`src/rtl/div_seq.sv`:
```
// Sequential non-restoring integer divider, STEPS quotient bits per clock, with signed/unsigned operation.
// Optional define DIV_SEQ_DBZ_EN: a zero divisor skips iteration and flags oDBZ.
module div_seq #(
    parameter int WIDTH = 32,
    parameter int STEPS = 1
) (
    input  logic             iClk,
    input  logic             iRst,
    input  logic             iStart,
    input  logic             iSigned,
    input  logic [WIDTH-1:0] iQ,
    input  logic [WIDTH-1:0] iD,
    output logic [WIDTH-1:0] oQ,
    output logic [WIDTH-1:0] oR,
    output logic             oBusy,
    output logic             oDone,
    output logic             oDBZ
);

    localparam int NITER = WIDTH / STEPS;
    localparam int CW    = $clog2(NITER + 1);

    typedef enum logic [1:0] {IDLE, ITER, FIX} state_t;

    state_t           r_state;
    logic [CW-1:0]    r_cnt;
    logic [WIDTH:0]   r_a;
    logic [WIDTH-1:0] r_q;
    logic [WIDTH-1:0] r_d;
    logic             r_sq;
    logic             r_sd;
    logic [WIDTH-1:0] r_oq;
    logic [WIDTH-1:0] r_or;
    logic             r_busy;
    logic             r_done;

    logic             w_sq;
    logic             w_sd;
    logic [WIDTH-1:0] w_q_mag;
    logic [WIDTH-1:0] w_d_mag;
    logic [WIDTH:0]   w_d_ext;
    logic [WIDTH:0]   w_a_nxt;
    logic [WIDTH-1:0] w_q_nxt;
    logic             w_neg;
    logic [WIDTH-1:0] w_rem_mag;
    logic [WIDTH-1:0] w_rem;
    logic [WIDTH-1:0] w_quo;

    assign w_sq    = iSigned & iQ[WIDTH-1];
    assign w_sd    = iSigned & iD[WIDTH-1];
    assign w_q_mag = w_sq ? -iQ : iQ;
    assign w_d_mag = w_sd ? -iD : iD;
    assign w_d_ext = {1'b0, r_d};

    // NOTE: every variable gets a default before the loop so no path leaves it unassigned (no latch).
    always_comb begin
        w_a_nxt = r_a;
        w_q_nxt = r_q;
        w_neg   = 1'b0;
        for (int s = 0; s < STEPS; s++) begin
            w_neg   = w_a_nxt[WIDTH];
            w_a_nxt = {w_a_nxt[WIDTH-1:0], w_q_nxt[WIDTH-1]};
            w_q_nxt = {w_q_nxt[WIDTH-2:0], 1'b0};
            w_a_nxt = w_neg ? (w_a_nxt + w_d_ext) : (w_a_nxt - w_d_ext);
            w_q_nxt[0] = ~w_a_nxt[WIDTH];
        end
    end

    // A negative partial remainder is corrected by one add-back; only the low WIDTH bits survive.
    assign w_rem_mag = r_a[WIDTH] ? (r_a[WIDTH-1:0] + r_d) : r_a[WIDTH-1:0];
    assign w_rem     = r_sq ? -w_rem_mag : w_rem_mag;
    assign w_quo     = (r_sq ^ r_sd) ? -r_q : r_q;

`ifdef DIV_SEQ_DBZ_EN
    logic r_dbz_pend;
    logic r_dbz;
`endif

    // NOTE: all state is updated with non-blocking assignments so every register samples pre-edge values.
    always_ff @(posedge iClk) begin
        if (iRst) begin
            r_state <= IDLE;
            r_cnt   <= '0;
            r_a     <= '0;
            r_q     <= '0;
            r_d     <= '0;
            r_sq    <= 1'b0;
            r_sd    <= 1'b0;
            r_oq    <= '0;
            r_or    <= '0;
            r_busy  <= 1'b0;
            r_done  <= 1'b0;
`ifdef DIV_SEQ_DBZ_EN
            r_dbz_pend <= 1'b0;
            r_dbz      <= 1'b0;
`endif
        end else begin
            r_done <= 1'b0;
            case (r_state)
                IDLE: begin
                    if (iStart) begin
                        r_sq    <= w_sq;
                        r_sd    <= w_sd;
                        r_a     <= '0;
                        r_q     <= w_q_mag;
                        r_d     <= w_d_mag;
                        r_cnt   <= CW'(NITER);
                        r_busy  <= 1'b1;
                        r_state <= ITER;
`ifdef DIV_SEQ_DBZ_EN
                        r_dbz_pend <= (iD == '0);
                        if (iD == '0) begin
                            r_q     <= iQ;
                            r_state <= FIX;
                        end
`endif
                    end
                end
                ITER: begin
                    r_a   <= w_a_nxt;
                    r_q   <= w_q_nxt;
                    r_cnt <= r_cnt - CW'(1);
                    if (r_cnt == CW'(1)) begin
                        r_state <= FIX;
                    end
                end
                FIX: begin
                    r_oq    <= w_quo;
                    r_or    <= w_rem;
                    r_done  <= 1'b1;
                    r_busy  <= 1'b0;
                    r_state <= IDLE;
`ifdef DIV_SEQ_DBZ_EN
                    // The raw dividend was parked in r_q when the zero divisor was seen.
                    if (r_dbz_pend) begin
                        r_oq <= '1;
                        r_or <= r_q;
                    end
                    r_dbz <= r_dbz_pend;
`endif
                end
                default: r_state <= IDLE;
            endcase
        end
    end

    assign oQ    = r_oq;
    assign oR    = r_or;
    assign oBusy = r_busy;
    assign oDone = r_done;
`ifdef DIV_SEQ_DBZ_EN
    assign oDBZ  = r_dbz;
`else
    assign oDBZ  = 1'b0;
`endif

endmodule

```
`config.mk`:
```
export PLATFORM = asap7
export DESIGN_NAME = div_seq
export DESIGN_NICKNAME = d
export VERILOG_FILES = /design/src/rtl/div_seq.sv
export SDC_FILE = /design/constraint.sdc
export NUM_CORES = 1
export LEC_CHECK = 0
export BUFFER_PORTS_ARGS = -buffer_cell BUFx3_ASAP7_75t_R
export CAP_MARGIN = 25
export CELL_PAD_IN_SITES_DETAIL_PLACEMENT = 1
export CELL_PAD_IN_SITES_GLOBAL_PLACEMENT = 1
export CORE_ASPECT_RATIO = 1.4
export CORE_MARGIN = 1.2
export CORE_UTILIZATION = 40
export CORNER = WC
export CTS_BUF_LIST = BUFx4_ASAP7_75t_R BUFx8_ASAP7_75t_R BUFx16f_ASAP7_75t_R
export DETAILED_ROUTE_END_ITERATION = 6
export GPL_ROUTABILITY_DRIVEN = 0
export PLACE_DENSITY_LB_ADDON = 0.1
export SKIP_LAST_GASP = 1
export SYNTH_ARGS = -nofsm -noshare
export SYNTH_HDL_FRONTEND = slang
export SYNTH_SLANG_ARGS = --single-unit
```
`constraint.sdc`:
```
# times in ps, capacitances in fF
create_clock -name iClk -period 1101 [get_ports iClk]
set_input_delay 220.2 -clock iClk [delete_from_list [all_inputs] [get_ports iClk]]
set_output_delay 220.2 -clock iClk [all_outputs]
set_load 5 [all_outputs]
```
Word-level counts from Yosys, hierarchy flattened:

Index checks and enable logic that the tools add are counted.

* add/sub/neg operators: 8
* bitwise logic cells: 4
* equal/unequal tests: 5
* reduce and logical (&&, ||, !) cells: 7
* multiplexer cells: 18

Operators with widths (count)
* 32-bit two-way mux: 6
* 32-bit negator: 4
* 33-bit two-way mux: 2
* 33-bit case mux with 2 select lines: 1
* 32-bit case mux with 2 select lines: 1
* 33-bit by 32-bit adder with 33-bit output: 1
* 33-bit by 32-bit subtractor with 33-bit output: 1
* 32-bit adder: 1
* 6-bit case mux with 2 select lines: 1
* 2-bit AND reduction: 4
* 6-bit by 1-bit equality test with 1-bit output (second input constant): 1
* 6-bit two-way mux: 1
* 6-bit by 1-bit subtractor with 6-bit output (second input constant): 1
* 2-bit two-way mux: 2
* 2-bit inequality test (second input constant): 2
* 2-bit case mux with 2 select lines: 1
* 2-bit nonzero test: 2
* 1-bit bitwise AND: 2
* 2-bit by 1-bit equality test with 1-bit output (second input constant): 1
* 2-bit equality test (second input constant): 1
* 2-bit logical NOT: 1
* 1-bit two-way mux: 2
* 1-bit case mux with 2 select lines: 1
* 1-bit inverter: 1
* 1-bit XOR: 1

* register bits after elaboration: 173
* output and inout bits: 67
* bits of input ports: 68

Logic depth before layout (Yosys ltp):

Gate-level depths: netlist of the first run.

* depth in word-level cells: 4
* mapped depth: 17

Worst setup path before layout of the first run:

OpenSTA, ideal clock, no wires.

* path type: input port to flip-flop
* start point: input iD[4]
* end point: register r_d[30]
* slack: 138.9 ps
* arrival: 953.7 ps
* library setup time: 8.5 ps
* buffers on the path: 1
* cell stages on the path: 12
* cell sequence: OR5x1 OR5x1 OR4x1 OR4x1 OR3x1 OR3x1 OR2x2 OR4x1 NAND2x1 XNOR2x2 OA211x2 BUFx2

* longest elaborated chain between the ends: 2

Ends and longest elaborated chain
* start, declared: line 12 `input logic [WIDTH-1:0] iD,`
* 32-bit negator: line 52 `assign w_d_mag = w_sd ? -iD : iD;`
* 32-bit two-way mux: line 52
* end signal, assigned: line 106 `r_d <= w_d_mag;`
* end, declared: line 29 `logic [WIDTH-1:0] r_d;`

Every way passes these cells.
A chain may end at the register's enable or synchronous reset.

Worst setup path in the final report of the first run:

* start point: register r_d[0]
* end point: register r_or[23], in the netlist oR[23]

* longest elaborated chain between the ends: 4

Ends and longest elaborated chain
* 32-bit adder *: line 70 `assign w_rem_mag = r_a[WIDTH] ? (r_a[WIDTH-1:0] + r_d) : r_a[WIDTH-1:0];`
* 32-bit two-way mux *: line 70
* 32-bit negator: line 71 `assign w_rem = r_sq ? -w_rem_mag : w_rem_mag;`
* 32-bit two-way mux *: line 71
* end signal, assigned: line 129 `r_or <= w_rem;`
* end, declared: line 33 `logic [WIDTH-1:0] r_or;`

Every way passes the cells marked *; elsewhere a longest branch is shown, timed or not.

==> summary.md, run 1 <==
| Metric | Value |
|---|---|
| Fraction of synthesized cell area in xor and xnor cells | 16.6% |
| Antenna cells | 0 |
| Final hold viol count | 0 |
| Share of synthesized cell area in full adder, half adder and majority cells | 1.47% |
| Type of element launching the critical path | flop |
| CTS buffer count | 17 |
| Largest family of logic cells by synthesized area | compound AO/OA/AOI/OAI gates |
| Worst setup path class | flop to flop |
| Post_cts resized | 0 |
| Syn avg cell area | 0.122 sq um |
| Area of the mapped netlist | 260 sq um |
| Tot GR Track Use | 10.9% |
| Share of synthesized area occupied by flip-flops and latches | 19.4% |
| Worst Skew | 11.0 ps |
| Switching component of the power | 0.407 mW |
| Required time at the endpoint of the critical path | 1187 ps |
| Area added between synthesis and finish | 5.06% |
| Total area of multi-input combinational cells | 188 sq um |
| Reported leakage power | 3350 nW |
| Starting DRC count in detailed routing | 350 |
| Biggest fanout along the worst timing path | 12 |
| Io pins | 135 |
| Number of vias in the routed layout | 19600 |
| Synth Register Bits | 173 |
| Normalized max-slew margin | 28.6% |
| Clk sink count | 173 |
| Floorplan die width | 24.0 um |
| Slew at the pin closest to its max-slew limit | 229 ps |
| Count of different cell masters after synthesis | 40 |
| CTS hold repair buffers | 0 |
| Post-synthesis net count | 2203 |
| CTS tree | done |
| Effective utilization at floorplan | 40.4% |
| CTS max path bufs | 2 |
| Signal arrival time at the worst endpoint | 1023 ps |
| Outcome | finished clean |
| Critical Path Source | r_d[0] |
| Internal Power | 0.569 mW |
| Post-detailed-routing wire length | 7260 um |
| Unrepaired setup endpoints after global routing | false |
| Simple-gate portion of the synthesized area | 25.2% |
| Number of antenna-violating nets in the routed design | 0 |
| Vias/cell | 8.37 |
| Hold Crit Class | flop to flop |
| Wire length of the first global-routing pass | 10800 um |
| Flop2flop setup slack | 164 ps |
| Num rows | 111 |
| Post-layout minimum cycle time | 937 ps |
| Register Area | 50.5 sq um |
| Sequential group share of total power | 22.4% |
| H-Tree Level Count | 4 |
| Die Y | 32.6 um |
| Buffers added on ports | 133 |
| Estimated wirelength of the detail-placed design | 5730 um |
| Worst hold-check slack | 76.6 ps |
| Async SR Flop Fraction | 0% |
| Maximum number of pins on one net before global-route repair | 64 |
| Post-synthesis compound-gate area fraction | 29.0% |
| Post-CTS Repair Setup Buffers | 0 |
| Final number of max-transition violations | 0 |
| Final worst-path cycle share | 85.1% |
| Fraction of final layout cells sized beyond drive strength 1 | 42.3% |
| Count of max-cap constraint violations | 0 |
| Std-Cell Core Area | 644 sq um |
| Ys flop type | DFFHQNx1_ASAP7_75t_R |
| Slowest stage delay, CP | 145 ps |
| Power density relative to cell area | 3580 nW/um^2 |
| Die ar. | 781 sq um |
| Yosys synthesis warning count | 1 |
| Clock-pin slew reported for the worst setup and hold paths after clock tree synthesis | 22 ps |
| CTS root buffer | BUFx8_ASAP7_75t_R |
| Proportion of total power due to net switching | 41.5% |
| Number of DRC violations after detailed routing | 0 |
| Wire length per cell after detailed routing | 3.10 um |
| Critical Path Slowest Stage Cell | DFFHQNx1_ASAP7_75t_R |
| NumNets Final | 2181 |
| Clock latency on the worst-skew pair | 120 ps |
| Cell count after synthesis | 2133 |
| Highest Clock Rate | 1070 MHz |
| Fillers | 4037 |
| Clk network pwr share | 16.8% |
| Count of TritonRoute iterations in the first routing pass | 4 |
| Critical Path End Type | flop |
| Reg-to-reg startpoint | r_d[0] |
| Number of setup violations in the final report | 0 |
| Leftover overflow at the end of global routing | 0 |
| Number of global-route vias before repair | 18600 |
| Ordered list of cells on the worst path | NOR2x1 > FAx1 > XNOR2x2 > OR3x1 > AO21x1 > AO21x1 > OR4x1 > AOI211x1 > AND5x1 > AND4x1 > OR2x2 > XNOR2x2 > OAI22x1 |
| Combinational group share of total power | 60.8% |
| Setup tns final | 0 ps |
| Largest vdd supply drop | 1.94 mV |
| Hold Path Origin | oQ[15] |
==> final timing paths <==
kind,to,depth (start not counted)
worst max-delay path,oR[23],13
worst min-delay path,oQ[15],1
worst max register to register,oR[23],13
worst min register to register,oQ[15],1
==> synth_stat cells, types with 47 or more instances <==
cell type / n / area share (%)
OAI21x1_ASAP7_75t_R: 49 / 2.2
INVx1_ASAP7_75t_R: 154 / 2.6
AO221x1_ASAP7_75t_R: 47 / 2.6
AND4x1_ASAP7_75t_R: 62 / 2.4
OA211x2_ASAP7_75t_R: 66 / 3.0
AO21x1_ASAP7_75t_R: 118 / 4.0
DFFHQNx1_ASAP7_75t_R: 173 / 19
XNOR2x2_ASAP7_75t_R: 212 / 13
OR3x1_ASAP7_75t_R: 82 / 2.8
NAND2x1_ASAP7_75t_R: 131 / 4.4
XOR2x2_ASAP7_75t_R: 58 / 3.6
OA21x2_ASAP7_75t_R: 95 / 3.7
OAI22x1_ASAP7_75t_R: 69 / 3.9
AND2x2_ASAP7_75t_R: 118 / 4.0
AND3x1_ASAP7_75t_R: 73 / 2.5
OR2x2_ASAP7_75t_R: 70 / 2.4
BUFx2_ASAP7_75t_R: 206 / 5.8
NOR2x1_ASAP7_75t_R: 63 / 2.1
==> cell type report <==
cell class                      instances  share of cell area, %
Clock inverter                         12                  0.608
Inverter                              154                   2.48
Tie cell                                1                 0.0160
Clock buffer                           19                   2.09
Timing Repair Buffer                  165                   5.20
Multi-Input combinational cell       1599                   68.8
Sequential cell                       173                   18.5
Tap cell                              222                   2.37
==> logic make-up after synthesis <==
kind of cell	after synthesis
compound gates	603
other cells	1
xor+xnor	270
flops	173
buf+inv	360
simple gates	698
fa+ha+maj	28
==> per-layer routing <==
metal  wire length [um]  global-route usage, %  up-vias
M6                    0                      0        0
M5                  123                   1.94        0
M4                  321                   1.59       70
M7                    0                      0        -
M2                 2780                   22.7    11400
M1                    -                      -     7509
M3                 4030                   25.6      674
==> layout by cell type, fill, tap and decap left out, types with 3 or more instances in the layout <==
| cell type | instances |
|---|---|
| DFFHQNx1_ASAP7_75t_R | 172 |
| AO21x1_ASAP7_75t_R | 117 |
| AND3x1_ASAP7_75t_R | 73 |
| INVx3_ASAP7_75t_R | 3 |
| XOR2x2_ASAP7_75t_R | 58 |
| OR4x1_ASAP7_75t_R | 39 |
| NOR2x1_ASAP7_75t_R | 63 |
| BUFx5_ASAP7_75t_R | 5 |
| AOI22x1_ASAP7_75t_R | 8 |
| AO221x1_ASAP7_75t_R | 47 |
| OR5x1_ASAP7_75t_R | 13 |
| BUFx3_ASAP7_75t_R | 136 |
| OA31x2_ASAP7_75t_R | 4 |
| AOI21x1_ASAP7_75t_R | 38 |
| MAJx2_ASAP7_75t_R | 26 |
| INVx5_ASAP7_75t_R | 3 |
| BUFx16f_ASAP7_75t_R | 17 |
| AOI221x1_ASAP7_75t_R | 9 |
| AO31x2_ASAP7_75t_R | 16 |
| AOI211x1_ASAP7_75t_R | 18 |
| INVx6_ASAP7_75t_R | 4 |
| BUFx2_ASAP7_75t_R | 24 |
| AO32x1_ASAP7_75t_R | 29 |
| AND4x1_ASAP7_75t_R | 62 |
| AO22x1_ASAP7_75t_R | 5 |
| OA21x2_ASAP7_75t_R | 95 |
| NAND3x1_ASAP7_75t_R | 20 |
| OAI22x1_ASAP7_75t_R | 69 |
| NOR3x1_ASAP7_75t_R | 8 |
| XNOR2x2_ASAP7_75t_R | 212 |
| AND5x1_ASAP7_75t_R | 19 |
| NAND2x1_ASAP7_75t_R | 131 |
| OR2x2_ASAP7_75t_R | 70 |
| INVx1_ASAP7_75t_R | 152 |
| OR3x1_ASAP7_75t_R | 82 |
| AND2x2_ASAP7_75t_R | 118 |
| OAI21x1_ASAP7_75t_R | 49 |
| AO211x2_ASAP7_75t_R | 13 |
| OA22x2_ASAP7_75t_R | 13 |
| OA211x2_ASAP7_75t_R | 66 |
==> power by group through the flow <==
| stage | registers [mW] | logic, mW | clock network (mW) |
|---|---|---|---|
| floorplan | 0.190 | 0.562 | 0 |
| global placement | 0.224 | 0.588 | 0 |
| detailed placement | 0.225 | 0.593 | 0 |
| CTS | 0.220 | 0.595 | 0.167 |
| global route | 0.222 | 0.619 | 0.172 |
| finish | 0.220 | 0.596 | 0.164 |
==> worst max-delay path: cells and delay by family (launching register included) <==
| kind | cells | cell delay (ps) |
|---|---|---|
| AOI/OAI and AO/OA | 4 | 155 |
| and+or+nand+nor | 6 | 412 |
| xor gates and xnor gates | 2 | 126 |
| adders and majority gates | 1 | 63 |
| DFF | 1 | 145 |
==> per-stage QoR <==
step | power (mW) | worst slack, ps | util (%) | cell area [sq um] | cells
after floorplan | 0.752 | 139 | - | 260 | 2133
after global placement | 0.812 | 69.1 | 41.3 | 266 | 2314
after detailed placement | 0.818 | 67.3 | 41.3 | 266 | 2314
after CTS | 0.982 | 160 | 42.5 | 274 | 2345
after global routing | 1.01 | 124 | 42.5 | 274 | 2345
final | 0.979 | 164 | 42.5 | 274 | 2345
==> sequential cells by signal (all words and copies together), names as in the netlist, 2 cells and up <==
register  count
r_q          32
r_state       2
r_d          32
oR           32
r_a          33
r_cnt         6
oQ           32
Note: power is estimated with default switching activity, not from simulation.
==> run 2: changes to the inputs <==
- ABC_AREA: unset -> 1
- BUFFER_PORTS_ARGS: -buffer_cell BUFx3_ASAP7_75t_R -> -buffer_cell BUFx2_ASAP7_75t_R
- CORE_MARGIN: 1.2 -> unset
==> run 2 against run 1 <==
Against the previous run: via count increased by 1.2%; sequential share of layout area decreased by 0.61 points; worst setup slack better by 84 ps; synthesized cell count is 15% higher; first-iteration DRC count decreased by 33%; flip-flop and latch count unchanged; clock power up 9.8%.
==> summary.md, run 2 <==
| Metric | Value |
|---|---|
| Outcome | finished clean (unchanged) |
| Die ar. | 778 sq um (was 781 sq um) |
| Wire length per cell after detailed routing | 2.67 um (was 3.10 um) |
| Signal arrival time at the worst endpoint | 947 ps (was 1023 ps) |
| Number of vias in the routed layout | 19900 (was 19600) |
| Slew at the pin closest to its max-slew limit | 256 ps (was 229 ps) |
| Biggest fanout along the worst timing path | 9 (was 12) |
| Post-CTS Repair Setup Buffers | 0 (unchanged) |
| Power density relative to cell area | 3720 nW/um^2 (was 3580 nW/um^2) |
| Post-synth top area cell | DFFHQNx1_ASAP7_75t_R (unchanged) |
| Worst Skew | 11.7 ps (was 11.0 ps) |
| Clk sink count | 173 (unchanged) |
| Post-synth top area share | 18.8% (was 19.4%) |
| Maximum number of pins on one net before global-route repair | 48 (was 64) |
| Number of antenna-violating nets in the routed design | 0 (unchanged) |
| CTS tree | done (unchanged) |
| Yosys synthesis warning count | 1 (unchanged) |
| Cells taking the most area after synthesis | DFFHQNx1_ASAP7_75t_R (19%), OAI21x1_ASAP7_75t_R (9.6%), AOI21x1_ASAP7_75t_R (9.4%), NAND2x1_ASAP7_75t_R (9.3%), NOR2x1_ASAP7_75t_R (8.1%) (was DFFHQNx1_ASAP7_75t_R (19%), XNOR2x2_ASAP7_75t_R (13%), BUFx2_ASAP7_75t_R (5.8%), NAND2x1_ASAP7_75t_R (4.4%), AND2x2_ASAP7_75t_R (4.0%)) |
| Post-detailed-routing wire length | 7290 um (was 7260 um) |
| Std-Cell Core Area | 666 sq um (was 644 sq um) |
| Type of element launching the critical path | flop (unchanged) |
| Number of global-route vias before repair | 19300 (was 18600) |
| Number of setup violations in the final report | 0 (unchanged) |
| Tot GR Track Use | 11.3% (was 10.9%) |
| Ys flop type | DFFHQNx1_ASAP7_75t_R (unchanged) |
| CTS max path bufs | 2 (unchanged) |
| Total area of multi-input combinational cells | 187 sq um (was 188 sq um) |
| Critical Path End Type | flop (unchanged) |
| Vias/cell | 7.29 (was 8.37) |
| Post_cts resized | 0 (unchanged) |
| Required time at the endpoint of the critical path | 1195 ps (was 1187 ps) |
| Post-Place Cells | 2693 (was 2314) |
| H-Tree Level Count | 4 (unchanged) |
| Floorplan die width | 23.9 um (was 24.0 um) |
| Largest register FFs | 33 (unchanged) |
| Leading cell types by count after synthesis | INVx1_ASAP7_75t_R (406), NAND2x1_ASAP7_75t_R (285), NOR2x1_ASAP7_75t_R (247), OAI21x1_ASAP7_75t_R (221), AOI21x1_ASAP7_75t_R (215) (was XNOR2x2_ASAP7_75t_R (212), BUFx2_ASAP7_75t_R (206), DFFHQNx1_ASAP7_75t_R (173), INVx1_ASAP7_75t_R (154), NAND2x1_ASAP7_75t_R (131)) |
| Normalized max-slew margin | 20.0% (was 28.6%) |
| Synth Register Bits | 173 (unchanged) |
| Io pins | 135 (unchanged) |
| Fraction of final layout cells sized beyond drive strength 1 | 24.4% (was 42.3%) |
| Most common cell after layout, fill and taps aside | INVx1_ASAP7_75t_R (was XNOR2x2_ASAP7_75t_R) |
| Number of DRC violations after detailed routing | 0 (unchanged) |
| Post-layout instance count excluding filler cells | 2725 (was 2345) |
| Highest Clock Rate | 1170 MHz (was 1070 MHz) |
| Leftover overflow at the end of global routing | 0 (unchanged) |
| Register Area | 50.5 sq um (about the same) |
| Async SR Flop Fraction | 0% (unchanged) |
| Top register by number of flip-flops | r_a (unchanged) |
| Count of TritonRoute iterations in the first routing pass | 4 (unchanged) |
| Most frequent cell after synthesis | INVx1_ASAP7_75t_R (was XNOR2x2_ASAP7_75t_R) |
| Flop2flop setup slack | 248 ps (was 164 ps) |
| Clock latency on the worst-skew pair | 125 ps (was 120 ps) |
| Worst setup path class | flop to flop (unchanged) |
| Count of max-cap constraint violations | 0 (unchanged) |
| Area of the mapped netlist | 268 sq um (was 260 sq um) |
| Effective utilization at floorplan | 40.2% (was 40.4%) |
| Reported leakage power | 3350 nW (about the same) |
| Post-synthesis net count | 2530 (was 2203) |
| Post-layout minimum cycle time | 853 ps (was 937 ps) |
| Share of synthesized area occupied by flip-flops and latches | 18.8% (was 19.4%) |
| NumNets Final | 2556 (was 2181) |
| CTS root buffer | BUFx8_ASAP7_75t_R (unchanged) |
| Count of different cell masters after synthesis | 42 (was 40) |
| Final number of max-transition violations | 0 (unchanged) |
| Cell count after synthesis | 2460 (was 2133) |
| Antenna cells | 0 (unchanged) |
| Fillers | 4533 (was 4037) |
| Syn avg cell area | 0.109 sq um (was 0.122 sq um) |
| Final hold viol count | 0 (unchanged) |
| Hold Crit Class | flop to flop (unchanged) |
| Setup tns final | 0 ps (unchanged) |
| Num rows | 113 (was 111) |
| Unrepaired setup endpoints after global routing | false (unchanged) |
| CTS buffer count | 17 (unchanged) |
| Final worst-path cycle share | 77.5% (was 85.1%) |
| Starting DRC count in detailed routing | 234 (was 350) |
| Buffers added on ports | 133 (unchanged) |
| Area added between synthesis and finish | 5.58% (was 5.06%) |
| Largest vdd supply drop | 1.89 mV (was 1.94 mV) |
| Die Y | 32.6 um (about the same) |
| Total chip power | 1.05 mW (was 0.979 mW) |
| Wire length of the first global-routing pass | 10900 um (was 10800 um) |
| Clock-pin slew reported for the worst setup and hold paths after clock tree synthesis | 22 ps (about the same) |
| CTS hold repair buffers | 0 (unchanged) |
| Commonest cells after routing, fill and taps aside | INVx1_ASAP7_75t_R (404), NAND2x1_ASAP7_75t_R (285), NOR2x1_ASAP7_75t_R (247) (was XNOR2x2_ASAP7_75t_R (212), DFFHQNx1_ASAP7_75t_R (172), INVx1_ASAP7_75t_R (152)) |
| Estimated wirelength of the detail-placed design | 6160 um (was 5730 um) |
## run 2: cell types whose count changed after synthesis, moves of 154 or more
cell,before,now
OAI21x1_ASAP7_75t_R,49,221
NAND2x1_ASAP7_75t_R,131,285
AOI21x1_ASAP7_75t_R,38,215
INVx1_ASAP7_75t_R,154,406
NOR2x1_ASAP7_75t_R,63,247
XNOR2x2_ASAP7_75t_R,212,38
## run 2: cell type report
type,count,area share (%)
Clock inverter,10,0.789
Multi-Input combinational cell,1724,66.2
Inverter,413,6.47
Timing Repair Buffer,156,4.05
Tie cell,1,0.0155
Clock buffer,22,2.32
Sequential cell,173,17.8
Tap cell,226,2.33
## run 2: cell families after synthesis
| logic type | synth area share [%] |
|---|---|
| compound gates | 32.5 |
| xor+xnor | 8.63 |
| buf+inv | 11.3 |
| simple gates | 28.3 |
| other cells | 0.0163 |
| flops | 18.8 |
| fa+ha+maj | 0.446 |
## run 2: final timing paths
| kind | cells after the start | to | start |
|---|---|---|---|
| max reg2reg | 17 | oR[20] | r_a[1] |
| min | 1 | oQ[15] | oQ[15] |
| max | 17 | oR[20] | r_a[1] |
| min reg2reg | 1 | oQ[15] | oQ[15] |
## run 2: where the power goes
part	switching, mW	leakage (nW)	internal, mW	total, mW
Sequential	0.0376	458	0.178	0.216
Combinational	0.400	2730	0.253	0.655
Clock	0.0746	165	0.106	0.180
Total	0.512	3350	0.536	1.05
## run 2: through the flow
| step | utilization, % | cell area (sq um) | setup slack, ps | hold slack, ps |
|---|---|---|---|---|
| 2_1_floorplan | - | 268 | 368 | 74.4 |
| 3_3_place_gp | 41.2 | 274 | 271 | 76.8 |
| 3_5_place_dp | 41.2 | 274 | 248 | 77.4 |
| 4_1_cts | 42.5 | 283 | 239 | 77.7 |
| 5_1_grt | 42.5 | 283 | 202 | 79.3 |
| 6_report | 42.5 | 283 | 248 | 77.0 |
## run 2: critical path, stage by stage (launching register included)
cell                  delay, ps
DFFHQNx1_ASAP7_75t_R        137
INVx1_ASAP7_75t_R            67
FAx1_ASAP7_75t_R             49
INVx1_ASAP7_75t_R            41
NAND2x1_ASAP7_75t_R          38
OAI21x1_ASAP7_75t_R          47
NAND2x1_ASAP7_75t_R          34
NAND2x1_ASAP7_75t_R          27
XOR2x2_ASAP7_75t_R           47
OAI21x1_ASAP7_75t_R          35
NOR2x1_ASAP7_75t_R           42
NAND2x2_ASAP7_75t_R          45
NOR2x2_ASAP7_75t_R           37
INVx1_ASAP7_75t_R            22
OAI21x1_ASAP7_75t_R          26
NAND3x1_ASAP7_75t_R          53
XOR2x2_ASAP7_75t_R           52
AOI21x1_ASAP7_75t_R          17
## run 2: routing by layer
layer | share of wire (%) | GRT usage (%) | wire (um)
M2 | 37 | 22.7 | 2680
M3 | 57 | 27.4 | 4190
M4 | 4.2 | 2.00 | 304
M5 | 1.6 | 1.84 | 115
M6 | 0 | 0 | 0
M7 | 0 | 0 | 0
==> run 3: changes to the inputs <==
- clock period: 1101 -> 820 ps (I/O delays scaled with it)
==> run 3 against run 2 <==
Against the previous run: combinational power up 37%; clock skew is 6.0 ps higher; total power increased by 34%; first-iteration DRC count down 1.7%; register-to-register slack worse by 220 ps; wire length up 0.36%; via count rose by 0.45%; core utilization grew 0.35 points; non-clock buffer count up 34; largest cell class unchanged.
==> summary.md, run 3 (synthesized netlist as in run 2, its figures left out) <==
| Metric | Value |
|---|---|
| Path length in cells of the critical path | 15 (was 17) |
| Die Y | 32.6 um (unchanged) |
| CTS root buffer | BUFx8_ASAP7_75t_R (unchanged) |
| Type of element launching the critical path | flop (unchanged) |
| Fraction of the core area covered by cells at the end of the flow | 42.8% (was 42.5%) |
| Num rows | 113 (unchanged) |
| Maximum number of pins on one net before global-route repair | 48 (unchanged) |
| Count of TritonRoute iterations in the first routing pass | 4 (unchanged) |
| Worst setup path class | flop to flop (unchanged) |
| Number of global-route vias before repair | 19600 (was 19300) |
| Floorplan die width | 23.9 um (unchanged) |
| CTS buffer count | 17 (unchanged) |
| Commonest cells after routing, fill and taps aside | INVx1_ASAP7_75t_R (404), NAND2x1_ASAP7_75t_R (285), NOR2x1_ASAP7_75t_R (247) (unchanged) |
| Reported leakage power | 3390 nW (was 3350 nW) |
| Worst Skew | 17.7 ps (was 11.7 ps) |
| Post-layout instance count excluding filler cells | 2758 (was 2725) |
| CTS hold repair buffers | 0 (unchanged) |
| Io pins | 135 (unchanged) |
| Cell area reported after detailed placement | 276 sq um (was 274 sq um) |
| Hold Crit Class | flop to flop (unchanged) |
| Tot GR Track Use | 11.5% (was 11.3%) |
| Top cell by count, worst path | OAI21x1_ASAP7_75t_R |
| CTS tree | done (unchanged) |
| Largest vdd supply drop | 2.51 mV (was 1.89 mV) |
| NumNets Final | 2590 (was 2556) |
| Final number of max-transition violations | 0 (unchanged) |
| Number of vias in the routed layout | 19900 (about the same) |
| Signal arrival time at the worst endpoint | 881 ps (was 947 ps) |
| Number of setup violations in the final report | 0 (unchanged) |
| Area added between synthesis and finish | 6.44% (was 5.58%) |
| Antenna cells | 0 (unchanged) |
| Final hold viol count | 0 (unchanged) |
| Cell depth of the worst flop-to-flop path | 15 (was 17) |
| Required time at the endpoint of the critical path | 912 ps (was 1195 ps) |
| Power density relative to cell area | 4930 nW/um^2 (was 3720 nW/um^2) |
| Effective utilization at floorplan | 40.2% (unchanged) |
| Buf+Inv Stages, Crit Path | 2 (was 3) |
| Critical Path End Type | flop (unchanged) |
| Wire length of the first global-routing pass | 11000 um (was 10900 um) |
| Vias/cell | 7.23 (was 7.29) |
| CTS max path bufs | 2 (unchanged) |
| Ordered list of cells on the worst path | BUFx2 > XNOR2x2 > NOR2x1 > AOI21x1 > OAI21x1 > XOR2x2 > OAI21x1 > NOR2x1 > NAND2x2 > NOR2x2 > INVx1 > OAI21x1 > NAND3x1 > XOR2x2 > AOI21x1 (was INVx1 > FAx1 > INVx1 > NAND2x1 > OAI21x1 > NAND2x1 > NAND2x1 > XOR2x2 > OAI21x1 > NOR2x1 > NAND2x2 > NOR2x2 > INVx1 > OAI21x1 > NAND3x1 > XOR2x2 > AOI21x1) |
| Top register by number of flip-flops | r_a (unchanged) |
| CP top delay family | simple AND/OR/NAND/NOR gates (unchanged) |
| Total chip power | 1.41 mW (was 1.05 mW) |
| Estimated wirelength of the detail-placed design | 6250 um (was 6160 um) |
| Std-Cell Core Area | 666 sq um (unchanged) |
| Clock-pin slew reported for the worst setup and hold paths after clock tree synthesis | 23 ps (was 22 ps) |
| Critical Path Slowest Stage Cell | DFFHQNx1_ASAP7_75t_R (unchanged) |
| Hold path cells | 1 (unchanged) |
| Biggest fanout along the worst timing path | 6 (was 9) |
| Post-layout minimum cycle time | 789 ps (was 853 ps) |
| Outcome | finished clean (unchanged) |
| Count of max-cap constraint violations | 0 (unchanged) |
| Number of antenna-violating nets in the routed design | 0 (unchanged) |
| Most common cell after layout, fill and taps aside | INVx1_ASAP7_75t_R (unchanged) |
| Post-Place Cells | 2723 (was 2693) |
| Die ar. | 778 sq um (unchanged) |
| Starting DRC count in detailed routing | 230 (was 234) |
| Post-detailed-routing wire length | 7320 um (was 7290 um) |
| Total non-filler cell area in the finished layout | 285 sq um (was 283 sq um) |
| Number of DRC violations after detailed routing | 0 (unchanged) |
| Unrepaired setup endpoints after global routing | true (was false) |
| Normalized max-slew margin | 23.5% (was 20.0%) |
| Slew at the pin closest to its max-slew limit | 245 ps (was 256 ps) |
| H-Tree Level Count | 4 (unchanged) |
| Clock latency on the worst-skew pair | 130 ps (was 125 ps) |
| Fraction of final layout cells sized beyond drive strength 1 | 25.5% (was 24.4%) |
| Wire length per cell after detailed routing | 2.65 um (was 2.67 um) |
| Highest Clock Rate | 1270 MHz (was 1170 MHz) |
| Final worst-path cycle share | 96.3% (was 77.5%) |
| Buffers added on ports | 133 (unchanged) |
| Largest register FFs | 33 (unchanged) |
| Slowest stage delay, CP | 116 ps (was 137 ps) |
| Clk sink count | 173 (unchanged) |
| Leftover overflow at the end of global routing | 0 (unchanged) |
-- run 3: cell count changes in the layout (fill, tap and decap cells not counted), sizes merged --
cell	previous run	this run
BUF	178	211
-- run 3: stage by stage --
stage	hold WS (ps)	TNS [ps]	setup slack [ps]
finish	76.6	0	30.7
global route	76.4	-1.23	-1.23
CTS	77.3	0	22.0
detailed placement	77.1	0	32.2
global placement	76.7	0	38.7
floorplan	74.4	0	86.6
-- run 3: cell type report --
class,instances,area [sq um]
tap,226,6.59
clock inverter,10,2.07
clock buffer,21,6.23
tie,1,0.0437
fill,4580,381
multi-input combinational,1724,187
inverter,413,18.3
timing repair buffer,190,14.2
sequential,173,50.5
-- run 3: per-layer routing --
metal,vias up,track usage (%),wire [um]
M7,-,0,0
M6,0,0,1
M5,6,1.97,120
M4,85,2.04,290
M3,521,27.9,4260
M2,11300,22.6,2640
M1,8035,-,-
-- run 3: path summary, 6_finish.rpt --
path              slack, ps      to    from
setup / recovery         31  oR[20]  r_d[3]
setup reg to reg         31  oR[20]  r_d[3]
hold reg to reg          77  oQ[30]  oQ[30]
hold / removal           77  oQ[30]  oQ[30]
-- run 3: power breakdown --
| group | internal (mW) | total [mW] | switching [mW] |
|---|---|---|---|
| combinational | 0.344 | 0.895 | 0.548 |
| clock | 0.134 | 0.229 | 0.0946 |
| sequential | 0.239 | 0.282 | 0.0423 |
-- run 3: what timing repair did --
action,CTS,global route
setup buffers,0,4
setup endpoints to repair,0,6
gates resized for setup,0,2
